===== config.mk =====
export PLATFORM = ihp-sg13g2
export DESIGN_NAME = abc_arbiter
export DESIGN_NICKNAME = d
export VERILOG_FILES = /design/src/rtl/abc_arbiter.sv
export SDC_FILE = /design/constraint.sdc
export NUM_CORES = 1
export LEC_CHECK = 0
export BUFFER_PORTS_ARGS = -buffer_cell sg13g2_buf_4
export CAP_MARGIN = 5
export CORE_AREA = 24 24 87 90
export DETAILED_ROUTE_END_ITERATION = 6
export DIE_AREA = 0 0 111 114
export RECOVER_POWER = 50
export SLEW_MARGIN = 40
export SYNTH_ARGS = -nofsm -noshare
export SYNTH_HDL_FRONTEND = slang
export SYNTH_SLANG_ARGS = --single-unit

===== constraint.sdc =====
create_clock -name clock -period 1.8 [get_ports clock]
set_input_delay 0.09 -clock clock [delete_from_list [all_inputs] [get_ports clock]]
set_output_delay 0.09 -clock clock [all_outputs]
set_load 0.1 [all_outputs]

===== src/rtl/abc_arbiter.sv =====
// Round-robin arbiter sharing one abc datapath among NREQ requesters, with ID-tagged responses.
// Optional ABC_ARB_STATS_EN adds a saturating 16-bit grant counter output (grant_cnt).
module abc_arbiter #(
    parameter int unsigned NREQ = 4,
    parameter int unsigned IDW  = 2,
    parameter int unsigned LAT  = 2
) (
    input  logic            clock,
    input  logic            reset,
    input  logic [NREQ-1:0] req,
    input  logic [NREQ-1:0] op_a,
    input  logic [NREQ-1:0] op_b,
    output logic [NREQ-1:0] gnt,
    output logic            abc_data1,
    output logic            abc_data2,
    input  logic            abc_out,
`ifdef ABC_ARB_STATS_EN
    output logic [15:0]     grant_cnt,
`endif
    output logic            rsp_valid,
    output logic [IDW-1:0]  rsp_id,
    output logic            rsp_data
);

    localparam int unsigned STAGES = LAT + 1;

    logic [NREQ-1:0]            gnt_q, gnt_d;
    logic                       d1_q, d1_d;
    logic                       d2_q, d2_d;
    logic [IDW-1:0]             ptr_q, ptr_d;
    logic [STAGES-1:0]          vld_q;
    logic [STAGES-1:0][IDW-1:0] id_q;

    logic [NREQ-1:0] elig_c;
    logic            found_c;
    logic [IDW-1:0]  win_c;
    logic [IDW-1:0]  cand_c;

    // Last cycle's grant doubles as the mask, so a winner sits out exactly one edge.
    assign elig_c = req & ~gnt_q;

    // Rotating search starting just after the last winner.
    always_comb begin
        found_c = 1'b0;
        win_c   = '0;
        cand_c  = '0;
        for (int unsigned i = 1; i <= NREQ; i++) begin
            cand_c = IDW'((32'(ptr_q) + i) % NREQ);
            if (!found_c && elig_c[cand_c]) begin
                found_c = 1'b1;
                win_c   = cand_c;
            end
        end
    end

    always_comb begin
        gnt_d = '0;
        d1_d  = 1'b0;
        d2_d  = 1'b0;
        ptr_d = ptr_q;
        if (found_c) begin
            gnt_d[win_c] = 1'b1;
            d1_d         = op_a[win_c];
            d2_d         = op_b[win_c];
            ptr_d        = win_c;
        end
    end

    always_ff @(posedge clock or posedge reset) begin
        if (reset) begin
            gnt_q <= '0;
            d1_q  <= 1'b0;
            d2_q  <= 1'b0;
            ptr_q <= IDW'(NREQ - 1);
        end else begin
            gnt_q <= gnt_d;
            d1_q  <= d1_d;
            d2_q  <= d2_d;
            ptr_q <= ptr_d;
        end
    end

    // Valid/ID tracker, aligned with the datapath latency; never stalls.
    always_ff @(posedge clock or posedge reset) begin
        if (reset) begin
            vld_q <= '0;
            id_q  <= '0;
        end else begin
            vld_q <= {vld_q[STAGES-2:0], found_c};
            id_q  <= {id_q[STAGES-2:0], win_c};
        end
    end

`ifdef ABC_ARB_STATS_EN
    logic [15:0] grant_cnt_q, grant_cnt_d;

    always_comb begin
        grant_cnt_d = grant_cnt_q;
        if (found_c && (grant_cnt_q != 16'hFFFF)) begin
            grant_cnt_d = grant_cnt_q + 16'd1;
        end
    end

    always_ff @(posedge clock or posedge reset) begin
        if (reset) begin
            grant_cnt_q <= 16'd0;
        end else begin
            grant_cnt_q <= grant_cnt_d;
        end
    end

    assign grant_cnt = grant_cnt_q;
`endif

    assign gnt       = gnt_q;
    assign abc_data1 = d1_q;
    assign abc_data2 = d2_q;
    assign rsp_valid = vld_q[STAGES-1];
    assign rsp_id    = id_q[STAGES-1];
    assign rsp_data  = abc_out;

endmodule


==> results of run 1 <==
state kept, by name, summed over array words and instances, names as in the netlist:
| signal | flops |
|---|---|
| vld_q | 3 |
| abc_data1 | 1 |
| ptr_q | 2 |
| gnt | 4 |
| rsp_id | 2 |
| abc_data2 | 1 |
| id_q | 4 |
where the power goes:
part | switching, W | internal (W) | total, W
Clock | 0.0000818 | 0.0000601 | 0.000142
Sequential | 0.0000418 | 0.000722 | 0.000764
Combinational | 0.000402 | 0.000201 | 0.000603
Total | 0.000526 | 0.000983 | 0.00151
worst max path at each step:
stage	start	to	slack (ns)
2_1_floorplan	gnt[3]	abc_data1	0.42
3_3_place_gp	ptr_q[1]	abc_data1	0.46
3_5_place_dp	ptr_q[1]	abc_data1	0.44
4_1_cts	ptr_q[1]	abc_data1	0.43
5_1_grt	gnt[0]	abc_data2	0.34
6_report	gnt[0]	abc_data2	0.43
synth_stat cells, drive strengths merged:
cell and instances:
nand2 1, nor3 1, and2 2, buf 5, a21oi 3, mux4 2
a221oi 3, dfrbpq 17, nand3 1, mux2 1, nor2b 4, nor2 5
inv 7, nand2b 3, and3 1
critical path: cells and delay by family (launching register included):
kind / cells / cell delay (ns)
compound gates: 1 / 0.41
simple gates: 3 / 0.32
flops: 1 / 0.20
mux: 1 / 0.33
per-layer routing:
layer | up-vias | track usage, % | routed length (um)
Metal5 | - | 0 | 0
Metal4 | 0 | 0 | 10
Metal3 | 6 | 4.23 | 972
Metal2 | 191 | 6.94 | 1150
Metal1 | 249 | - | -
cell type report:
cell class | count | area, um^2
clock buffers | 5 | 45.4
clock inverters | 3 | 16.3
repair buffers | 24 | 334
flip-flops and latches | 17 | 833
fillers | 227 | 2210
multi-input cells | 27 | 325
inverters | 7 | 38.1
stage by stage:
| step | utilization, % | instance area, um^2 | setup slack [ns] |
|---|---|---|---|
| 6_report | 41.8 | 1590 | 0.428 |
| 5_1_grt | 41.8 | 1590 | 0.341 |
| 4_1_cts | 41.8 | 1590 | 0.434 |
| 3_5_place_dp | 40.2 | 1530 | 0.441 |
| 3_3_place_gp | 40.2 | 1530 | 0.458 |
| 2_1_floorplan | - | 1230 | 0.418 |
cell families after synthesis:
family	after synthesis	synth area share, %
AO/OA/AOI/OAI	6	5.74
buffers and inverters	12	6.18
flip-flops	17	67.5
multiplexers	3	7.65
AND/OR/NAND/NOR	18	12.9
==> flow_metrics.env, run 1 <==
export IMPL_status="finished, final reports clean"
export IMPL_synth_cells=56
export IMPL_post_route_period_util_pct=76.2
export IMPL_ys_warn_count=1
export IMPL_p_leak_nw=149
export IMPL_layout_min_cycle_time_ns=1.37
export IMPL_io_pin_count=25
export IMPL_core_um2=3800
export IMPL_clkTransAtPathRegs_ns=0.05
export IMPL_cp_cell_sequence="nand2b_1, nand2b_1, a221oi_1, mux4_1, and2_1"
export IMPL_setup_violations=0
export IMPL_synth_top_cells_by_area="dfrbpq_1, mux4_1, a221oi_1"
export IMPL_syn_num_nets=71
export IMPL_clock_sinks=17
export IMPL_hold_slack_ns=0.180
export IMPL_antenna_found_initial=0
export IMPL_syn_area_per_cell_um2=22.0
export IMPL_fin_skew_ns=0.00319
export IMPL_hp_start="abc_out"
export IMPL_r2r_end="abc_data2"
export IMPL_seq_area_frac_synth_pct=67.5
export IMPL_vias_per_cell=5.37
export IMPL_die_y_um=114
export IMPL_grt_pass1_vias=512
export IMPL_synth_cell_types=17
export IMPL_routedWlPerCell_um=25.7
export IMPL_grt_overflow_total=0
export IMPL_routed_wirelength_um=2130
export IMPL_drv_fanout=0
export IMPL_synth_area_leader_cell="dfrbpq_1"
export IMPL_grt_usage_pct=2.70
export IMPL_tightestPinTransition_ns=0.480
export IMPL_numPortBuffers=22
export IMPL_end_kind="register"
export IMPL_crit_top_cell="nand2b_1"
export IMPL_cp_slowest_stage_delay_ns=0.41
export IMPL_cts_max_level=2
export IMPL_mostFrequentLayoutCells="buf_4, dfrbpq_1, inv_1, nor2_1, buf_2"
export IMPL_cts_hold_fix_buffers=0
export IMPL_power_total_w=0.00151
export IMPL_power_density_nw_per_um2=948
export IMPL_rr_startpoint="gnt[0]"
export IMPL_synth_seq_cells=17
export IMPL_cts_made_buffers=5
export IMPL_relSlewSlack_pct=80.9
export IMPL_r2r_cells=5
export IMPL_nWellTaps=0
export IMPL_clockBufferDepth=2
export IMPL_final_max_slew_viol_count=0
export IMPL_peakVddDrop_v=0.00436
export IMPL_die_area_um2=12700
export IMPL_num_antenna_cells=0
export IMPL_cts_tree="built"
export IMPL_cp_start_kind="register"
export IMPL_cts_setup_buffers=0
export IMPL_cap_viol_max_count=0
export IMPL_area_growth_pct=29.0
export IMPL_die_width_um=111
export IMPL_grt_start_max_net_pins=9
export IMPL_hold_viol_final=0
export IMPL_cts_resized_gates=0
export IMPL_min_path_type="in2out"
export IMPL_synth_top_area_share_pct=67.5
export IMPL_grt_pass1_wl_um=3430
export IMPL_cp_arrival_ns=1.45
export IMPL_place_gp_congestion=0.576
export IMPL_post_dp_hpwl_um=1720
export IMPL_mostFrequentLayoutCell="buf_4"
export IMPL_whs_path_depth=0
export IMPL_num_rows=16
export IMPL_tns_ns=0
export IMPL_critPathSlowestCell="a221oi_1"
export IMPL_max_freq_mhz=729
export IMPL_drive_gt1_share_pct=32.5
export IMPL_crit_type="reg2reg"
export IMPL_cp_max_fo=5
export IMPL_r2r_slack_ns=0.43
export IMPL_clockRootBuffer="buf_2"
export IMPL_clk_latency_ns=0.18
export IMPL_vias=446
export IMPL_nets=97
export IMPL_drtPass1Iterations=4
export IMPL_crit_required_ns=1.87
export IMPL_placed_cells=75
export IMPL_final_antenna_net_count=0
export IMPL_fin_cells=83
export IMPL_start_util_pct=32.4
export IMPL_grt_setup_unrepaired="no"
export IMPL_first_iter_violations=43
export IMPL_hold_path_endpoint="rsp_data"
export IMPL_drc=0
export IMPL_synth_area_um2=1230
No activity file was read; power rests on OpenSTA's default activity.
==> inputs of run 2 (changes only) <==
Clock period 1.8 ns to 1.2 ns, I/O delays scaled along.
==> run 2 against run 1 <==
Compared with the run above: via count is 3.8% lower; count of clock-buffer cells in the layout is the same; total power is 52% higher; critical endpoint unchanged.
==> flow_metrics.env, run 2 (synthesized netlist as in run 1, its figures left out) <==
export IMPL_cap_viol_max_count=0
export IMPL_cp_start_kind="register"
export IMPL_critPathSlowestCell="mux4_1"
export IMPL_cp_buffers_inverters=1
export IMPL_grt_pass1_vias=487
export IMPL_p_sw_share_pct=34.5
export IMPL_cts_made_buffers=5
export IMPL_num_rows=16
export IMPL_hold_viol_final=0
export IMPL_whs_path_depth=0
export IMPL_clockRootBuffer="buf_2"
export IMPL_post_route_period_util_pct=91.0
export IMPL_p_leak_nw=147
export IMPL_mostFrequentLayoutCell="buf_4"
export IMPL_vias=429
export IMPL_cts_hold_fix_buffers=0
export IMPL_r2r_end="abc_data2"
export IMPL_tightestPinTransition_ns=0.225
export IMPL_die_width_um=111
export IMPL_cts_max_level=2
export IMPL_die_y_um=114
export IMPL_cp_max_fo=4
export IMPL_grt_overflow_total=0
export IMPL_hold_path_endpoint="rsp_data"
export IMPL_critPathTopFamily="simple AND/OR/NAND/NOR gates"
export IMPL_post_dp_hpwl_um=1810
export IMPL_tns_ns=0
export IMPL_area_growth_pct=31.6
export IMPL_io_pin_count=25
export IMPL_cp_cell_sequence="nand2b_1, nand2b_1, a221oi_1, buf_2, mux4_1, and2_1"
export IMPL_drc=0
export IMPL_drv_fanout=0
export IMPL_start_util_pct=32.4
export IMPL_nets=100
export IMPL_hp_start="abc_out"
export IMPL_routedWlPerCell_um=25.6
export IMPL_setup_violations=0
export IMPL_final_antenna_net_count=0
export IMPL_mostFrequentLayoutCells="buf_4, dfrbpq_1, inv_1, buf_2"
export IMPL_min_path_type="in2out"
export IMPL_vias_per_cell=4.99
export IMPL_crit_type="reg2reg"
export IMPL_p_seq_share_pct=50.6
export IMPL_status="finished, final reports clean"
export IMPL_nWellTaps=0
export IMPL_clk_latency_ns=0.19
export IMPL_fin_skew_ns=0.00448
export IMPL_numPortBuffers=22
export IMPL_final_max_slew_viol_count=0
export IMPL_antenna_found_initial=0
export IMPL_rr_startpoint="gnt[0]"
export IMPL_cts_tree="built"
export IMPL_grt_start_max_net_pins=9
export IMPL_clkTransAtPathRegs_ns=0.05
export IMPL_clockBufferDepth=2
export IMPL_drive_gt1_share_pct=38.4
export IMPL_p_sw_w=0.000790
export IMPL_cp_slowest_stage_delay_ns=0.23
export IMPL_end_kind="register"
export IMPL_first_iter_violations=94
export IMPL_power_density_nw_per_um2=1410
export IMPL_placed_cells=77
export IMPL_max_freq_mhz=916
export IMPL_num_antenna_cells=0
export IMPL_die_area_um2=12700
export IMPL_r2r_slack_ns=0.11
export IMPL_r2r_cells=6
export IMPL_grt_setup_unrepaired="no"
export IMPL_peakVddDrop_v=0.00719
export IMPL_fin_cells=86
export IMPL_p_clk_share_pct=9.2
export IMPL_routed_wirelength_um=2200
export IMPL_crit_top_cell="nand2b_1"
export IMPL_grt_pass1_wl_um=3470
export IMPL_place_gp_congestion=0.574
export IMPL_core_um2=3800
export IMPL_power_frac_comb_pct=40.2
export IMPL_cp_arrival_ns=1.17
export IMPL_drtPass1Iterations=4
export IMPL_internal_power_w=0.00150
export IMPL_clock_sinks=17
export IMPL_layout_min_cycle_time_ns=1.09
export IMPL_relSlewSlack_pct=91.0
export IMPL_grt_usage_pct=2.79
export IMPL_crit_required_ns=1.28
run 2: cell types whose count changed in the layout (fill, tap and decap cells not counted), sizes merged:
cell / delta
buf: +3
run 2: timing repair:
action	in CTS	in global routing
endpoints found under the setup margin	0	2
gates resized for setup	0	1
setup buffers	0	1
run 2: layout make-up:
type / instances / area (um^2)
Fill cell: 236 / 2180
Sequential cell: 17 / 842
Timing Repair Buffer: 27 / 357
Multi-Input combinational cell: 27 / 325
Clock buffer: 5 / 45.4
Inverter: 7 / 38.1
Clock inverter: 3 / 16.3
run 2: through the flow:
step / utilization (%) / cell area (um^2) / power, W / hold slack [ns] / setup WS [ns]
2_1_floorplan: - / 1240 / 0.00186 / 0.184 / 0.00306
3_3_place_gp: 40.8 / 1550 / 0.00208 / 0.130 / 0.0728
3_5_place_dp: 40.8 / 1550 / 0.00209 / 0.130 / 0.0904
4_1_cts: 42.5 / 1610 / 0.00231 / 0.0890 / 0.0660
5_1_grt: 42.7 / 1620 / 0.00240 / 0.130 / 0.00850
6_report: 42.7 / 1620 / 0.00229 / 0.122 / 0.108
run 2: worst max path at each step:
stage,start,endpoint,slack [ns],cells after the start
after global placement,ptr_q[1],abc_data1,0.07,5
after detailed placement,ptr_q[1],abc_data2,0.09,5
final,gnt[0],abc_data2,0.11,6
after floorplan,gnt[3],abc_data1,0.003,6
after global routing,gnt[2],abc_data2,0.009,6
after CTS,ptr_q[1],abc_data2,0.07,5
run 2: power groups by stage:
stage | Sequential [W] | Clock [W] | Combinational (W)
after floorplan | 0.00146 | 0 | 0.000405
after CTS | 0.00116 | 0.000222 | 0.000925
after global routing | 0.00118 | 0.000252 | 0.000974
after global placement | 0.00117 | 0 | 0.000914
final | 0.00116 | 0.000212 | 0.000920
after detailed placement | 0.00117 | 0 | 0.000924
run 2: per-layer routing:
layer / track usage, % / part of all wire, % / vias to the layer above / wire length, um
Metal1: - / - / 254 / -
Metal2: 7.37 / 56 / 171 / 1240
Metal3: 4.23 / 43 / 4 / 953
Metal4: 0 / 0.45 / 0 / 10
Metal5: 0 / 0 / - / 0
